===== config.mk =====
export PLATFORM = ihp-sg13g2
export DESIGN_NAME = time_loader_flat
export DESIGN_NICKNAME = d
export VERILOG_FILES = /design/src/rtl/clock_pkg.sv /design/src/rtl/time_loader_if.sv /design/src/rtl/digit_range_chk.sv /design/src/rtl/time_loader.sv /design/src/flat_wrapper.sv
export SDC_FILE = /design/constraint.sdc
export NUM_CORES = 1
export LEC_CHECK = 0
export BUFFER_PORTS_ARGS = -buffer_cell sg13g2_buf_2
export CAP_MARGIN = 40
export CORE_MARGIN = 20
export CORE_UTILIZATION = 40
export CTS_CLUSTER_SIZE = 4
export DETAILED_ROUTE_END_ITERATION = 6
export PLACE_DENSITY = 0.73
export SYNTH_ARGS = -nofsm -noshare
export SYNTH_HDL_FRONTEND = slang
export SYNTH_HIERARCHICAL = 1
export SYNTH_SLANG_ARGS = --single-unit

===== constraint.sdc =====
create_clock -name clk -period 1.6 [get_ports clk]
set_input_delay 0.32 -clock clk [delete_from_list [all_inputs] [get_ports clk]]
set_output_delay 0.32 -clock clk [all_outputs]
set_load 0.1 [all_outputs]

===== src/rtl/clock_pkg.sv =====
// ============================================================================
//  Module   : clock_pkg
//  Brief    : Shared types, digit positions, range limits and field widths
//             for the 24-hour clock load/display path.
//  Revision : 1.0 - initial release
// ============================================================================
`default_nettype none

package clock_pkg;

    typedef enum logic [1:0] {
        IDLE    = 2'd0,
        COLLECT = 2'd1,
        LOAD    = 2'd2
    } state_t;

    localparam int IDX_W = 3;

    // Digit order on the wire: HH MM SS, most significant digit first.
    localparam logic [IDX_W-1:0] IDX_HT = 3'd0;
    localparam logic [IDX_W-1:0] IDX_HO = 3'd1;
    localparam logic [IDX_W-1:0] IDX_MT = 3'd2;
    localparam logic [IDX_W-1:0] IDX_MO = 3'd3;
    localparam logic [IDX_W-1:0] IDX_ST = 3'd4;
    localparam logic [IDX_W-1:0] IDX_SO = 3'd5;

    localparam logic [3:0] HOUR_TENS_MAX       = 4'd2;
    localparam logic [3:0] HOUR_ONES_MAX_AT_20 = 4'd3;
    localparam logic [3:0] MS_TENS_MAX         = 4'd5;
    localparam logic [3:0] ONES_MAX            = 4'd9;

    // Field widths, matching the cnt24/cnt60 counter presets.
    localparam int HT_W = 2;
    localparam int HO_W = 4;
    localparam int MT_W = 3;
    localparam int MO_W = 4;
    localparam int ST_W = 3;
    localparam int SO_W = 4;

endpackage

`default_nettype wire


===== src/rtl/time_loader_if.sv =====
// ============================================================================
//  Module   : time_loader_if
//  Brief    : Digit stream handshake plus time-field/status outputs.
//  Revision : 1.0 - initial release
// ============================================================================
`default_nettype none

interface time_loader_if;
    import clock_pkg::*;

    logic            digit_valid;
    logic [3:0]      digit;
    logic            digit_ready;
    logic            abort;
    logic            load;
    logic [HT_W-1:0] hour_tens;
    logic [HO_W-1:0] hour_ones;
    logic [MT_W-1:0] min_tens;
    logic [MO_W-1:0] min_ones;
    logic [ST_W-1:0] sec_tens;
    logic [SO_W-1:0] sec_ones;
    logic            busy;
    logic            err;

    modport master (
        output digit_valid, digit, abort,
        input  digit_ready, load, hour_tens, hour_ones, min_tens, min_ones,
               sec_tens, sec_ones, busy, err
    );

    modport slave (
        input  digit_valid, digit, abort,
        output digit_ready, load, hour_tens, hour_ones, min_tens, min_ones,
               sec_tens, sec_ones, busy, err
    );

endinterface

`default_nettype wire


===== src/rtl/digit_range_chk.sv =====
// ============================================================================
//  Module   : digit_range_chk
//  Brief    : Combinational legality check of one BCD digit at its position.
//  Revision : 1.0 - initial release
// ============================================================================
`default_nettype none

module digit_range_chk
    import clock_pkg::*;
(
    input  logic [IDX_W-1:0] idx,
    input  logic [3:0]       digit,
    input  logic [HT_W-1:0]  hour_tens,
    output logic             ok
);

    always_comb begin
        ok = 1'b0;
        case (idx)
            IDX_HT: ok = (digit <= HOUR_TENS_MAX);
            // Hours 20..23 only: ones digit is capped once tens is 2.
            IDX_HO: ok = ({2'b00, hour_tens} == HOUR_TENS_MAX) ?
                         (digit <= HOUR_ONES_MAX_AT_20) : (digit <= ONES_MAX);
            IDX_MT: ok = (digit <= MS_TENS_MAX);
            IDX_MO: ok = (digit <= ONES_MAX);
            IDX_ST: ok = (digit <= MS_TENS_MAX);
            IDX_SO: ok = (digit <= ONES_MAX);
            default: ok = 1'b0;
        endcase
    end

endmodule

`default_nettype wire


===== src/rtl/time_loader.sv =====
// ============================================================================
//  Module   : time_loader
//  Brief    : Collects six BCD digits (HHMMSS) and strobes a validated time
//             preset for the clock counters.
//  Revision : 1.0 - initial release
// ============================================================================
`default_nettype none

module time_loader
    import clock_pkg::*;
#(
    parameter int TIMEOUT_CYC = 50_000_000
) (
    input  logic         clk,
    input  logic         rst,
    time_loader_if.slave bus
);

    localparam int               TMO_W    = $clog2(TIMEOUT_CYC + 1);
    localparam logic [TMO_W-1:0] TMO_LAST = TMO_W'(TIMEOUT_CYC - 1);

    state_t            r_state, w_state_nxt;
    logic [IDX_W-1:0]  r_idx, w_idx_nxt;
    logic [TMO_W-1:0]  r_tmo, w_tmo_nxt;
    logic              r_load, w_load_nxt;
    logic              r_err, w_err_nxt;
    logic              w_ready, w_accept, w_ok, w_shadow_we;

    logic [HT_W-1:0]   r_sh_ht;
    logic [HO_W-1:0]   r_sh_ho;
    logic [MT_W-1:0]   r_sh_mt;
    logic [MO_W-1:0]   r_sh_mo;
    logic [ST_W-1:0]   r_sh_st;

    logic [HT_W-1:0]   r_hour_tens;
    logic [HO_W-1:0]   r_hour_ones;
    logic [MT_W-1:0]   r_min_tens;
    logic [MO_W-1:0]   r_min_ones;
    logic [ST_W-1:0]   r_sec_tens;
    logic [SO_W-1:0]   r_sec_ones;

    assign w_ready  = (r_state != LOAD) && !bus.abort;
    assign w_accept = bus.digit_valid && w_ready;

    digit_range_chk u_chk (
        .idx       (r_idx),
        .digit     (bus.digit),
        .hour_tens (r_sh_ht),
        .ok        (w_ok)
    );

    always_comb begin
        w_state_nxt = r_state;
        w_idx_nxt   = r_idx;
        w_tmo_nxt   = '0;
        w_load_nxt  = 1'b0;
        w_err_nxt   = 1'b0;
        w_shadow_we = 1'b0;
        case (r_state)
            IDLE: begin
                w_idx_nxt = '0;
                if (w_accept) begin
                    if (w_ok) begin
                        w_shadow_we = 1'b1;
                        w_idx_nxt   = IDX_W'(1);
                        w_state_nxt = COLLECT;
                    end else begin
                        w_err_nxt = 1'b1;
                    end
                end
            end
            COLLECT: begin
                if (bus.abort) begin
                    w_state_nxt = IDLE;
                    w_idx_nxt   = '0;
                end else if (w_accept) begin
                    if (!w_ok) begin
                        w_err_nxt   = 1'b1;
                        w_state_nxt = IDLE;
                        w_idx_nxt   = '0;
                    end else if (r_idx == IDX_SO) begin
                        // Last digit bypasses the shadow straight into the outputs.
                        w_load_nxt  = 1'b1;
                        w_state_nxt = LOAD;
                        w_idx_nxt   = '0;
                    end else begin
                        w_shadow_we = 1'b1;
                        w_idx_nxt   = r_idx + IDX_W'(1);
                    end
                end else if (r_tmo == TMO_LAST) begin
                    w_err_nxt   = 1'b1;
                    w_state_nxt = IDLE;
                    w_idx_nxt   = '0;
                end else begin
                    w_tmo_nxt = r_tmo + TMO_W'(1);
                end
            end
            LOAD: begin
                w_state_nxt = IDLE;
                w_idx_nxt   = '0;
            end
            default: begin
                w_state_nxt = IDLE;
                w_idx_nxt   = '0;
            end
        endcase
    end

    always_ff @(posedge clk or posedge rst) begin
        if (rst) begin
            r_state <= IDLE;
            r_idx   <= '0;
            r_tmo   <= '0;
            r_load  <= 1'b0;
            r_err   <= 1'b0;
        end else begin
            r_state <= w_state_nxt;
            r_idx   <= w_idx_nxt;
            r_tmo   <= w_tmo_nxt;
            r_load  <= w_load_nxt;
            r_err   <= w_err_nxt;
        end
    end

    always_ff @(posedge clk or posedge rst) begin
        if (rst) begin
            r_sh_ht     <= '0;
            r_sh_ho     <= '0;
            r_sh_mt     <= '0;
            r_sh_mo     <= '0;
            r_sh_st     <= '0;
            r_hour_tens <= '0;
            r_hour_ones <= '0;
            r_min_tens  <= '0;
            r_min_ones  <= '0;
            r_sec_tens  <= '0;
            r_sec_ones  <= '0;
        end else begin
            if (w_shadow_we) begin
                case (r_idx)
                    IDX_HT:  r_sh_ht <= bus.digit[HT_W-1:0];
                    IDX_HO:  r_sh_ho <= bus.digit[HO_W-1:0];
                    IDX_MT:  r_sh_mt <= bus.digit[MT_W-1:0];
                    IDX_MO:  r_sh_mo <= bus.digit[MO_W-1:0];
                    IDX_ST:  r_sh_st <= bus.digit[ST_W-1:0];
                    default: ;
                endcase
            end
            if (w_load_nxt) begin
                r_hour_tens <= r_sh_ht;
                r_hour_ones <= r_sh_ho;
                r_min_tens  <= r_sh_mt;
                r_min_ones  <= r_sh_mo;
                r_sec_tens  <= r_sh_st;
                r_sec_ones  <= bus.digit[SO_W-1:0];
            end
        end
    end

    assign bus.digit_ready = w_ready;
    assign bus.load        = r_load;
    assign bus.err         = r_err;
    assign bus.busy        = (r_idx != '0) || (r_state == LOAD);
    assign bus.hour_tens   = r_hour_tens;
    assign bus.hour_ones   = r_hour_ones;
    assign bus.min_tens    = r_min_tens;
    assign bus.min_ones    = r_min_ones;
    assign bus.sec_tens    = r_sec_tens;
    assign bus.sec_ones    = r_sec_ones;

endmodule

`default_nettype wire


===== src/flat_wrapper.sv =====
// flat-port wrapper written by rule: the top's interface ports become plain ports
module time_loader_flat import clock_pkg::*;
#(
    parameter int TIMEOUT_CYC = 50_000_000
)
  (clk, rst, bus_digit_valid, bus_digit, bus_abort, bus_digit_ready, bus_load, bus_hour_tens, bus_hour_ones, bus_min_tens, bus_min_ones, bus_sec_tens, bus_sec_ones, bus_busy, bus_err);
  time_loader_if bus_i ();
  input  logic clk;
  input  logic rst;
  input wire logic [$bits(bus_i.digit_valid)-1:0] bus_digit_valid;
  input wire logic [$bits(bus_i.digit)-1:0] bus_digit;
  input wire logic [$bits(bus_i.abort)-1:0] bus_abort;
  output wire logic [$bits(bus_i.digit_ready)-1:0] bus_digit_ready;
  output wire logic [$bits(bus_i.load)-1:0] bus_load;
  output wire logic [$bits(bus_i.hour_tens)-1:0] bus_hour_tens;
  output wire logic [$bits(bus_i.hour_ones)-1:0] bus_hour_ones;
  output wire logic [$bits(bus_i.min_tens)-1:0] bus_min_tens;
  output wire logic [$bits(bus_i.min_ones)-1:0] bus_min_ones;
  output wire logic [$bits(bus_i.sec_tens)-1:0] bus_sec_tens;
  output wire logic [$bits(bus_i.sec_ones)-1:0] bus_sec_ones;
  output wire logic [$bits(bus_i.busy)-1:0] bus_busy;
  output wire logic [$bits(bus_i.err)-1:0] bus_err;
  assign bus_i.digit_valid = bus_digit_valid;
  assign bus_i.digit = bus_digit;
  assign bus_i.abort = bus_abort;
  assign bus_digit_ready = bus_i.digit_ready;
  assign bus_load = bus_i.load;
  assign bus_hour_tens = bus_i.hour_tens;
  assign bus_hour_ones = bus_i.hour_ones;
  assign bus_min_tens = bus_i.min_tens;
  assign bus_min_ones = bus_i.min_ones;
  assign bus_sec_tens = bus_i.sec_tens;
  assign bus_sec_ones = bus_i.sec_ones;
  assign bus_busy = bus_i.busy;
  assign bus_err = bus_i.err;
  time_loader #(.TIMEOUT_CYC(TIMEOUT_CYC)) u_core (.clk(clk), .rst(rst), .bus(bus_i));
endmodule

Yosys cells after proc, flatten, opt, wreduce, memory -nomap -nowiden. Cells that the tools add are included.

Eq/ne operators: 14. Reduce and logical (&&, ||, !) cells: 15. Order comparisons: 4. Muxes and demuxes: 40. Add/sub/neg operators: 2.

Operators by type and width (number): $mux 26 (4); $add 26x1->26 const B (1); $eq 26x26->1 const B (1); $mux 1 (18); $mux 3 (6); $mux 2 (7); $reduce_and 2->1 (5); $le 4x2->1 const B (2); $eq 3x2->1 const B (2); $eq 3x3->1 const B (2); $pmux 3 s2 (1); $ne 5x5->1 const B (1); $eq 2x2->1 const B (2); $le 4x3->1 const B (1); $le 4x4->1 const B (1); $ne 2x1->1 const B (2); $ne 4x2->1 const B (1); $pmux 1 s2 (2); $pmux 1 s4 (1); $pmux 2 s2 (1); $reduce_and 4->1 (1); $reduce_or 2->1 (2); $add 3x1->3 const B (1); $eq 3x1->1 const B (1); other kinds (8) (9).

Word-level logic and storage cells: 91. Output and inout port bits: 24. Bits in registers: 69.

Depth between registers and ports, before layout. Gate-level depths: netlist of run 1.

Depth in word-level cells: 8. Gate-level depth with buffers: 9. Depth with buffers taken out: 8.

Hierarchy. The synthesis of run 1 kept the hierarchy.

Modules (own cells, without submodules): time_loader (area each 5461.3 um^2, instances 1, cells each 247); digit_range_chk (area each 114.3 um^2, instances 1, cells each 10).

Least setup slack after synthesis of run 1. No wires, ideal clock.

Path type: input -> register. From: in bus_digit[2]. To: reg u_core.r_hour_ones[0], in the netlist u_core/bus.hour_ones[0]. Slack: 0.133 ns. Stages: 8. Data required time: 1.474 ns. Data arrival time: 1.341 ns. Library setup time: 0.126 ns. Cells stage by stage: nor3_2 > o21ai_1 > a221oi_1 > and3_1 > and2_1 > buf_1 > buf_2 > mux2_1.

Longest elaborated chain between the ends: 7. Elaborated cells between the ends (all ways): 10. Those cells by class: order compare: 4; mux: 6.

Ends and longest elaborated chain: from (decl) (line flat_wrapper.sv:11) `input wire logic [$bits(bus_i.digit)-1:0] bus_digit;`; $le 4x4->1 or $le 4x2->1 (tied branches) (line digit_range_chk.sv:23, digit_range_chk.sv:25, digit_range_chk.sv:27); $mux 1 (line digit_range_chk.sv:22) `IDX_HO: ok = ({2'b00, hour_tens} == HOUR_TENS_MAX) ?`; $pmux 1 s4 (*) (line digit_range_chk.sv:19) `case (idx)`; via u_core.w_ok (line time_loader.sv:27) `logic w_ready, w_accept, w_ok, w_shadow_we;`; $mux 1 (*) (line time_loader.sv:77) `if (!w_ok) begin`; $mux 1 (*) (line time_loader.sv:76) `end else if (w_accept) begin`; $mux 1 (*) (line time_loader.sv:73) `if (bus.abort) begin`; $mux 1 (*) (line time_loader.sv:59) `case (r_state)`; to (signal assigned) (line time_loader.sv:151) `r_hour_ones <= r_sh_ho;`; to (decl) (line time_loader.sv:36) `logic [HO_W-1:0] r_hour_ones;`.

Mark *: on every way through the listed nets, which the timed path passes. The rest lies on a longest branch. A chain may end at the register's enable or synchronous reset.

Final worst setup path of run 1.
From: reg u_core.r_idx[0]. To: reg u_core.r_hour_ones[3], in the netlist u_core/bus.hour_ones[3].

Longest elaborated chain between the ends: 7. Elaborated cells between the ends (all ways): 14. Those cells by class: eq/ne: 5; mux: 6; reduce/logical: 3.

Ends and longest elaborated chain: from (decl) (line time_loader.sv:23) `logic [IDX_W-1:0] r_idx, w_idx_nxt;`; from (signal assigned) (line time_loader.sv:118) `r_idx <= w_idx_nxt;`; $eq 3x2->1 or $eq 3x3->1 (tied branches) (line digit_range_chk.sv:19); $reduce_or 2->1 (no source line); $pmux 1 s4 (*) (line digit_range_chk.sv:19); via u_core.w_ok (line time_loader.sv:27); $mux 1 (*) (line time_loader.sv:77); $mux 1 (*) (line time_loader.sv:76); $mux 1 (*) (line time_loader.sv:73); $mux 1 (*) (line time_loader.sv:59).

Marks and branches as above.

==> metrics, run 1 <==
Via density 6.17; Residual DRC 0; Cell Rows 30; Syn-to-layout area delta 17.0%; final core utilization 0.489; Final period util 0.927; crit path max fanout 8; Crit-path slowest cell dfrbpq_1; Remaining Overflow, GRT 0; worst slew pin tran 0.247 ns; DR WL/cell 24.6 um; GP Congestion 0.473; die area between 20000 and 25000 um^2; Critical Path Max Stage Delay 0.22 ns; CTS tree done; Initial Utilization 0.418; global-route wire length before repair 13800 um; R2R cell count 8; WS Path Type flop to flop; most common cell in the netlist dfrbpq_1; pre-CTS WS -0.0584 ns; initial DRC count 80; Critical Path AT roughly 1.7 ns; failing checks max-fanout violations; CP required 1.81 ns; mapped cell area 5580 um^2; leak pwr approximately 470 nW; RSZ-0062 raised after global routing false; Synth Instances ~260; synthesis-stage register bit count 69; GR Util All Layers 0.0492; post-DP HPWL approximately 6400 um; crit path cell chain inv_4 -> nor3_2 -> o21ai_1 -> a221oi_1 -> and3_1 -> and2_1 -> buf_1 -> mux2_1; worst hold margin 0.226 ns; Core ar. 13300 um^2; routed via count 2121; top cells by area, synth dfrbpq_1 (61%), mux2_1 (12%), xor2_1 (4.9%); YS warnings 5; maximum vdd drop 0.0120 V; largest net degree at the start of global routing 17; ant diodes 0; IO buf count 31; Setup crit end kind flop; most instantiated cells after synthesis dfrbpq_1 (69), mux2_1 (36), nor2_1 (30); number of global-route vias before repair 2316; clk slew on worst S/H paths 0.03 ns; hold_buf cts 0; sequential fraction of the synthesis area 0.606; maximum clock path buffer count 2; chip height 158 um; max-fanout violation count 1; Final min period roughly 1.5 ns; largest area contributor in the netlist dfrbpq_1; clk_skew 0.00536 ns; Final TNS setup 0 ns; # Max-Cap Violations 0; Avg Synthesized Cell Area 21.7 um^2; Distinct cells, synth 30; # nets final 343; Total Routed Length roughly 8500 um; status complete, but fails checks; Die Wd roughly 160 um; Finish-stage setup viols 0; num tapcells 0; Pwr Density 569 nW/um^2; worst skew pair latency 0.33 ns; initial antenna violation count 0; Worst slew margin 0.902; hold depth 2; Setup crit start kind flop; post-route ant nets 0; H-tree depth 4; Worst Hold Class input pin to flop; # IOs 32; CTS resizes 0; TritonRoute pass-1 iters 4; Slew Limit Fails 0; fmax 674 MHz; post-CTS setup buffer count 0; Mapped Nets 265; top cell type's share of synthesized area 0.606; final worst slack 0.117 ns; CTS Buf Count 17; Final Hold Viols 0; top_reg_cell synth dfrbpq_1; share of layout cells above drive strength 1 0.177; CTS sink cnt between 60 and 70; Clock Tree Root buf_4
==> cells by family (layout without fill, tap and decap cells) <==
kind of cell	count (synthesis)	in the layout	share of synthesized area
AO/OA/AOI/OAI	17	17	0.0296
XOR/XNOR	22	22	0.0573
buffers and inverters	16	103	0.0267
flip-flops	69	69	0.606
multiplexers	36	36	0.117
AND/OR/NAND/NOR	97	97	0.163
==> layer usage <==
metal | GRT usage | part of all wire | wire, um
Metal5 | 0 | 0 | 0
Metal4 | 0 | 0.010 | 86
Metal3 | 0.0799 | 0.44 | 3710
Metal2 | 0.121 | 0.55 | 4680
==> sequential cells by signal (all words and copies together) (netlist names), 4 cells and up <==
register and flops:
u_core/bus.hour_ones 4, u_core/bus.min_ones 4, u_core/bus.sec_ones 4, u_core/r_sh_ho 4
u_core/r_sh_mo 4, u_core/r_tmo 26
==> cell type report <==
| class | instances | area [um^2] |
|---|---|---|
| fillers | 729 | 6810 |
| repair buffers | 69 | 604 |
| multi-input cells | 172 | 2050 |
| clock buffers | 17 | 392 |
| flip-flops and latches | 69 | 3380 |
| clock inverters | 11 | 59.9 |
| inverters | 6 | 39.9 |
==> power by group <==
part / total, mW / switching, mW / internal, mW
clock network: 1.25 / 0.473 / 0.772
logic: 0.0919 / 0.0582 / 0.0337
registers: 2.38 / 0.0119 / 2.36
==> worst max-delay path, delay by kind of cell (launching register included) <==
family	cells	cell delay (ns)
muxes	1	0.21
buffers and inverters	2	0.26
DFF	1	0.22
and+or+nand+nor	3	0.40
AOI/OAI and AO/OA	2	0.27
==> placed cells by master, fill, tap and decap left out <==
cell type / synthesis / final
inv_1: 5 / 15
nor2_1: 30 / 30
inv_2: 0 / 1
o21ai_1: 11 / 11
buf_8: 2 / 18
dfrbpq_1: 69 / 69
nor3_1: 3 / 3
or4_1: 1 / 1
xor2_1: 19 / 19
nand2_1: 9 / 9
buf_1: 5 / 31
nor2b_1: 2 / 2
nand3_1: 13 / 13
nand4_1: 9 / 9
buf_4: 0 / 2
a21oi_1: 4 / 4
a221oi_1: 1 / 1
mux2_1: 36 / 36
buf_2: 3 / 35
and4_2: 1 / 1
or2_1: 1 / 1
nor3_2: 1 / 1
nand3b_1: 3 / 3
a21oi_2: 1 / 1
and3_1: 2 / 2
xnor2_1: 3 / 3
inv_4: 1 / 1
nand2b_2: 1 / 1
nor4_1: 7 / 7
and4_1: 3 / 3
and2_1: 8 / 8
or3_1: 3 / 3
==> metrics by stage <==
stage          instance area (um^2)  total power, mW  std cells
2_1_floorplan                  5580             2.45        257
3_3_place_gp                   6070             2.49        316
3_5_place_dp                   6070             2.49        316
4_1_cts                        6520             3.74        344
5_1_grt                        6520             3.83        344
6_report                       6520             3.71        344
==> final timing paths <==
check / slack [ns] / to / start
worst min-delay path: 0.23 / u_core/bus.sec_ones[3] / bus_digit[3]
min in group asynchronous: 0.25 / u_core/bus.err / rst
worst min register to register: 0.31 / u_core/r_tmo[0] / u_core/r_tmo[0]
worst max-delay path: 0.12 / u_core/bus.hour_ones[3] / u_core/r_idx[0]
max in group asynchronous: 0.89 / u_core/bus.hour_ones[3] / rst
worst max register to register: 0.12 / u_core/bus.hour_ones[3] / u_core/r_idx[0]
No activity file was read; power rests on OpenSTA's default activity.
==> run 2: changes to the inputs <==
--- a/config.mk
+++ b/config.mk
@@ -11,8 +11,8 @@
 export CORE_UTILIZATION = 40
 export CTS_CLUSTER_SIZE = 4
 export DETAILED_ROUTE_END_ITERATION = 6
-export PLACE_DENSITY = 0.73
+export PLACE_DENSITY = 0.72
+export SLEW_MARGIN = 0
 export SYNTH_ARGS = -nofsm -noshare
 export SYNTH_HDL_FRONTEND = slang
-export SYNTH_HIERARCHICAL = 1
 export SYNTH_SLANG_ARGS = --single-unit
==> run 2 against run 1 <==
Net effect: the flow still finishes with violations (max-fanout violations); sequential cell count did not move; clock skew fell by 0.0014 ns; setup slack better by 0.092 ns; wire length grew 17%; critical endpoint is now u_core.r_tmo[22]; non-clock buffer count down 5; largest power group unchanged; utilization shrank 1.4 points; worst hold slack improved by 0.0057 ns.
==> metrics, run 2 <==
# IOs 32 (unchanged); maximum vdd drop 0.00608 V (-49%); die area 26600 um^2 (+6.5%); ant diodes 0 (unchanged); share of layout cells above drive strength 1 0.146 (-0.0312); H-tree depth 4 (unchanged); DR WL/cell 25.3 um (+2.8%); post-route ant nets 0 (unchanged); initial DRC count 137 (+71%); top_reg_cell synth dfrbpq_1; TritonRoute pass-1 iters 4 (unchanged); Final period util 0.869 (-0.0575); Worst R2R End u_core.r_tmo[22]; largest net degree at the start of global routing 17 (unchanged); max-fanout violation count 1 (unchanged); Mapped Nets 321 (+21%); chip height 163 um (+3.2%); top cells by area, synth dfrbpq_1 (56%), mux2_1 (8.1%), xnor2_1 (4.6%); GP Congestion 0.455 (-3.9%); # nets final 389 (+13%); clk_skew 0.00393 ns (-0.00142 ns); Final min period 1.39 ns (-0.0920 ns); Remaining Overflow, GRT 0 (unchanged); GR Util All Layers 0.0524 (+0.00323); Final TNS setup 0 ns (unchanged); Finish-stage setup viols 0 (unchanged); fmax 719 MHz (+6.6%); failing checks max-fanout violations; Initial Utilization 0.421 (+0.00277); Slew Limit Fails 0 (unchanged); worst slew pin tran 0.389 ns (+0.142 ns); post-DP HPWL 7400 um (+17%); initial antenna violation count 0 (unchanged); fin cells 390 (+13%); IO buf count 31 (unchanged); Die Wd 163 um (+3.2%); Synth Instances 313 (+22%); CTS resizes 0 (unchanged); top cell type's share of synthesized area 0.558 (-0.0485); post-CTS setup buffer count 0 (unchanged); largest area contributor in the netlist dfrbpq_1; Syn-to-layout area delta 13.0%; R2R cell count 6 (-2); Final Hold Viols 0 (unchanged); most common cell in the netlist dfrbpq_1; global-route wire length before repair 15600 um (+13%); Core ar. 14400 um^2 (+8.0%); routed via count 2410 (+14%); Worst Hold Class input pin to asynchronous set/reset pin; CP required 1.81 ns (about the same); Residual DRC 0 (unchanged); Cell Rows 31 (+3.3%); Critical Path AT 1.60 ns (-0.09 ns); mapped cell area 6060 um^2 (+8.7%); Worst slew margin 0.845 (-0.0567); Avg Synthesized Cell Area 19.4 um^2 (-11%); WS Path Type flop to flop; most common cell after layout, fill and taps aside dfrbpq_1; crit path max fanout 8 (unchanged); maximum clock path buffer count 2 (unchanged); sequential fraction of the synthesis area 0.558 (-0.0485); most frequent cells in the layout dfrbpq_1 (69), nor2_1 (34), buf_2 (33); CTS Buf Count 17 (unchanged); Total Routed Length 9890 um (+17%); largest register by flop count u_core.r_tmo; YS warnings 1 (-4); CTS sink cnt 69 (unchanged); Largest register FFs 26 (unchanged); DP Cell Count 362 (+15%); status complete, but fails checks; Pwr Density 547 nW/um^2 (-3.9%); CTS tree done; most instantiated cells after synthesis dfrbpq_1 (69), nor2_1 (34), mux2_1 (27); hold_buf cts 0 (unchanged); Setup crit start kind flop; reg2reg start u_core.r_tmo[0]; synthesis-stage register bit count 69 (unchanged); clk slew on worst S/H paths 0.03 ns (about the same); # Max-Cap Violations 0 (unchanged); Setup crit end kind flop; worst skew pair latency 0.33 ns (about the same); Distinct cells, synth 31 (+3.3%); number of global-route vias before repair 2425 (+4.7%); Clock Tree Root buf_4; Via density 6.18 (+0.22%); num tapcells 0 (unchanged); r2r setup slk 0.21 ns (+0.09 ns); leak pwr 507 nW (+8.6%); RSZ-0062 raised after global routing false
-- run 2: cell count changes after synthesis, sizes merged, moves of 4 or more --
cell,previous run,this run
nor4,7,2
nand2,9,13
and2,8,4
o21ai,11,24
inv,6,21
nor2,30,34
a21o,0,7
nor3,4,13
nand4,9,14
buf,10,15
xor2,19,7
xnor2,3,19
mux2,36,27
-- run 2: kinds of logic after synthesis --
kind of cell,after synthesis,share of synthesized area
simple gates,114,0.175
flops,69,0.558
compound gates,41,0.0677
buf+inv,36,0.0560
mux,27,0.0808
xor+xnor,26,0.0623
-- run 2: routing by layer --
metal   vias to the layer above  GRT usage  wire length, um
Metal5                        -          0                0
Metal3                       44     0.0809             4340
Metal2                     1087      0.135             5290
Metal1                     1279          -                -
Metal4                        0          0              258
-- run 2: power breakdown --
part	switching [mW]	internal, mW
clock network	0.495	0.773
logic	0.0816	0.0370
registers	0.0136	2.35
total	0.590	3.16
-- run 2: cell type report --
type / instances / area, um^2
inverters: 21 / 116
clock buffers: 17 / 392
fillers: 828 / 7550
multi-input cells: 208 / 2340
repair buffers: 64 / 557
clock inverters: 11 / 59.9
flip-flops and latches: 69 / 3380
-- run 2: metrics by stage --
step                      total power, mW   util  hold slack [ns]  setup WS [ns]  area, um^2
after global routing                 3.86  0.475            0.203         0.0929        6850
after CTS                            3.78  0.475            0.215          0.200        6850
final                                3.75  0.475            0.231          0.209        6850
after floorplan                      2.46      -            0.277          0.279        6060
after detailed placement             2.50  0.444            0.300          0.114        6390
after global placement               2.50  0.444            0.301          0.179        6390
-- run 2: worst max path at each step --
| stage | from | to | slack [ns] | depth (start not counted) |
|---|---|---|---|---|
| after floorplan | bus_digit[1] | u_core.bus.hour_ones[3] | 0.28 | 6 |
| final | u_core.r_tmo[0] | u_core.r_tmo[22] | 0.21 | 6 |
| after CTS | u_core.r_tmo[0] | u_core.r_tmo[22] | 0.20 | 6 |
| after global routing | u_core.r_tmo[0] | u_core.r_tmo[21] | 0.09 | 6 |
| after global placement | bus_digit[2] | u_core.bus.hour_ones[0] | 0.18 | 7 |
| after detailed placement | bus_digit[2] | u_core.bus.hour_tens[1] | 0.11 | 7 |
-- run 2: worst max-delay path, cell delays in order, from the launching register on --
cell and delay [ns]:
dfrbpq_1 0.23, and4_1 0.26, nand4_1 0.17, or4_1 0.31, nand2_2 0.11, buf_2 0.14, nor2_1 0.05
==> run 3: changes to the inputs <==
--- a/config.mk
+++ b/config.mk
@@ -7,11 +7,14 @@
 export LEC_CHECK = 0
 export BUFFER_PORTS_ARGS = -buffer_cell sg13g2_buf_2
 export CAP_MARGIN = 40
+export CELL_PAD_IN_SITES_DETAIL_PLACEMENT = 1
+export CELL_PAD_IN_SITES_GLOBAL_PLACEMENT = 1
 export CORE_MARGIN = 20
 export CORE_UTILIZATION = 40
 export CTS_CLUSTER_SIZE = 4
 export DETAILED_ROUTE_END_ITERATION = 6
-export PLACE_DENSITY = 0.72
+export MAX_ROUTING_LAYER = Metal4
+export PLACE_DENSITY = 0.83
 export SLEW_MARGIN = 0
 export SYNTH_ARGS = -nofsm -noshare
 export SYNTH_HDL_FRONTEND = slang
==> run 3 against run 2 <==
Net effect: the flow still finishes with violations (max-fanout violations); final area decreased by 0.48%; combinational power about the same; sequential power barely moved; count of clock-buffer cells in the layout unchanged; cell count decreased by 0.77%; clock skew grew 0.00075 ns; critical path depth unchanged; sequential share of layout area is 0.24 points higher; largest cell class unchanged; largest power group unchanged; highest routed layer unchanged.
==> metrics, run 3 (same netlist as run 2, synthesis figures left out) <==
failing checks max-fanout violations; Via density 6.37 (+3.1%); Clock Tree Root buf_4; post-route ant nets 0 (unchanged); Finish-stage setup viols 0 (unchanged); Setup crit end kind flop; final worst slack 0.146 ns (-0.0629 ns); Largest register FFs 26 (unchanged); Worst Hold Class input pin to flop; TritonRoute pass-1 iters 4 (unchanged); most common cell after layout, fill and taps aside dfrbpq_1; largest net degree at the start of global routing 17 (unchanged); hold depth 2; Final min period 1.45 ns (+0.0629 ns); Worst slew margin 0.837 (-0.00772); Initial Utilization 0.421 (unchanged); CTS resizes 0 (unchanged); die area 26600 um^2 (unchanged); Setup crit start kind flop; hold_buf cts 0 (unchanged); final core utilization 0.473 (-0.00227); fmax 688 MHz (-4.3%); chip height 163 um (unchanged); GP Congestion 0.579 (+27%); most frequent cells in the layout dfrbpq_1 (69), nor2_1 (34), buf_2 (32); crit path max fanout 8 (unchanged); Pwr Total 3.76 mW (+0.38%); R2R cell count 6 (unchanged); # nets final 386 (-0.77%); Remaining Overflow, GRT 0 (unchanged); maximum clock path buffer count 2 (unchanged); clk_skew 0.00468 ns (+0.000745 ns); Residual DRC 0 (unchanged); initial DRC count 138 (+0.73%); ant diodes 0 (unchanged); IO buf count 31 (unchanged); # Max-Cap Violations 0 (unchanged); H-tree depth 4 (unchanged); GR Util All Layers 0.0818 (+0.0294); CTS Buf Count 17 (unchanged); share of layout cells above drive strength 1 0.145 (-0.00145); max-fanout violation count 1 (unchanged); Slew Limit Fails 0 (unchanged); CP required 1.82 ns (about the same); largest register by flop count u_core.r_tmo; DP Cell Count 359 (-0.83%); DR WL/cell 27.6 um (+8.9%); reg2reg start u_core.r_idx[1]; routed via count 2466 (+2.3%); worst slew pin tran 0.408 ns (+0.0194 ns); CTS tree done; r2r setup slk 0.15 ns (-0.06 ns); # IOs 32 (unchanged); CTS sink cnt 69 (unchanged); Syn-to-layout area delta 12.4%; Final Hold Viols 0 (unchanged); Final period util 0.908 (+0.0393); leak pwr 469 nW (-7.6%); clk slew on worst S/H paths 0.03 ns (about the same); Worst R2R End u_core.bus.sec_ones[0]; Cell Rows 31 (unchanged); WS Path Type flop to flop; post-DP HPWL 7860 um (+6.1%); Core ar. 14400 um^2 (unchanged); RSZ-0062 raised after global routing false; global-route wire length before repair 17300 um (+11%); worst hold start bus_digit[1]; maximum vdd drop 0.00556 V (-8.6%); cell area after placement 6360 um^2 (-0.51%); status complete, but fails checks; wl on Metal2 5870 um (+11%); Pwr Density 552 nW/um^2 (+0.87%); number of global-route vias before repair 2680 (+11%); initial antenna violation count 0 (unchanged); Final TNS setup 0 ns (unchanged); worst skew pair latency 0.34 ns (about the same); WL Metal3 4650 um (+7.2%); fin area 6810 um^2 (-0.48%); fin cells 387 (-0.77%); Total Routed Length 10700 um (+8.1%); Die Wd 163 um (unchanged); Hold EP u_core.r_sh_st[1]; post-CTS setup buffer count 0 (unchanged); Critical Path AT 1.68 ns (+0.08 ns); num tapcells 0 (unchanged); DR WL Metal4 165 um (-36%); worst hold margin 0.208 ns (-0.0235 ns); FILL cells 965 (+17%); pre-CTS WS 0.0552 ns (-0.0585 ns)
[run 3: layout make-up]
cell class                      instances  area, um^2  share of cell area
Clock buffer                           17         392              0.0575
Clock inverter                         11        59.9             0.00879
Inverter                               21         116              0.0170
Multi-Input combinational cell        208        2340               0.344
Sequential cell                        69        3380               0.496
Timing Repair Buffer                   61         524              0.0770
[run 3: routing by layer]
layer,track usage,share of wire
Metal2,0.151,0.55
Metal3,0.0912,0.44
Metal4,0,0.015
Metal5,-,0
[run 3: where the power goes]
group / internal [mW] / total, mW / switching, mW
clock: 0.775 / 1.28 / 0.507
sequential: 2.35 / 2.36 / 0.0131
combinational: 0.0381 / 0.120 / 0.0818
[run 3: critical path, cell delays in order (launching register included)]
cell      delay (ns)
dfrbpq_1        0.26
or4_1           0.27
o21ai_1         0.06
o21ai_1         0.16
a21oi_2         0.15
buf_1           0.23
mux2_1          0.21
[run 3: worst max-delay path by stage]
| stage | cells past startpoint | startpoint | end |
|---|---|---|---|
| finish | 6 | u_core.r_idx[1] | u_core.bus.sec_ones[0] |
| global route | 6 | u_core.r_idx[1] | u_core.bus.sec_ones[0] |
| CTS | 6 | u_core.r_idx[1] | u_core.bus.sec_ones[0] |
| detailed placement | 7 | bus_digit[2] | u_core.bus.sec_ones[0] |
| global placement | 7 | bus_digit[2] | u_core.bus.sec_ones[0] |
| floorplan | 6 | bus_digit[1] | u_core.bus.hour_ones[3] |
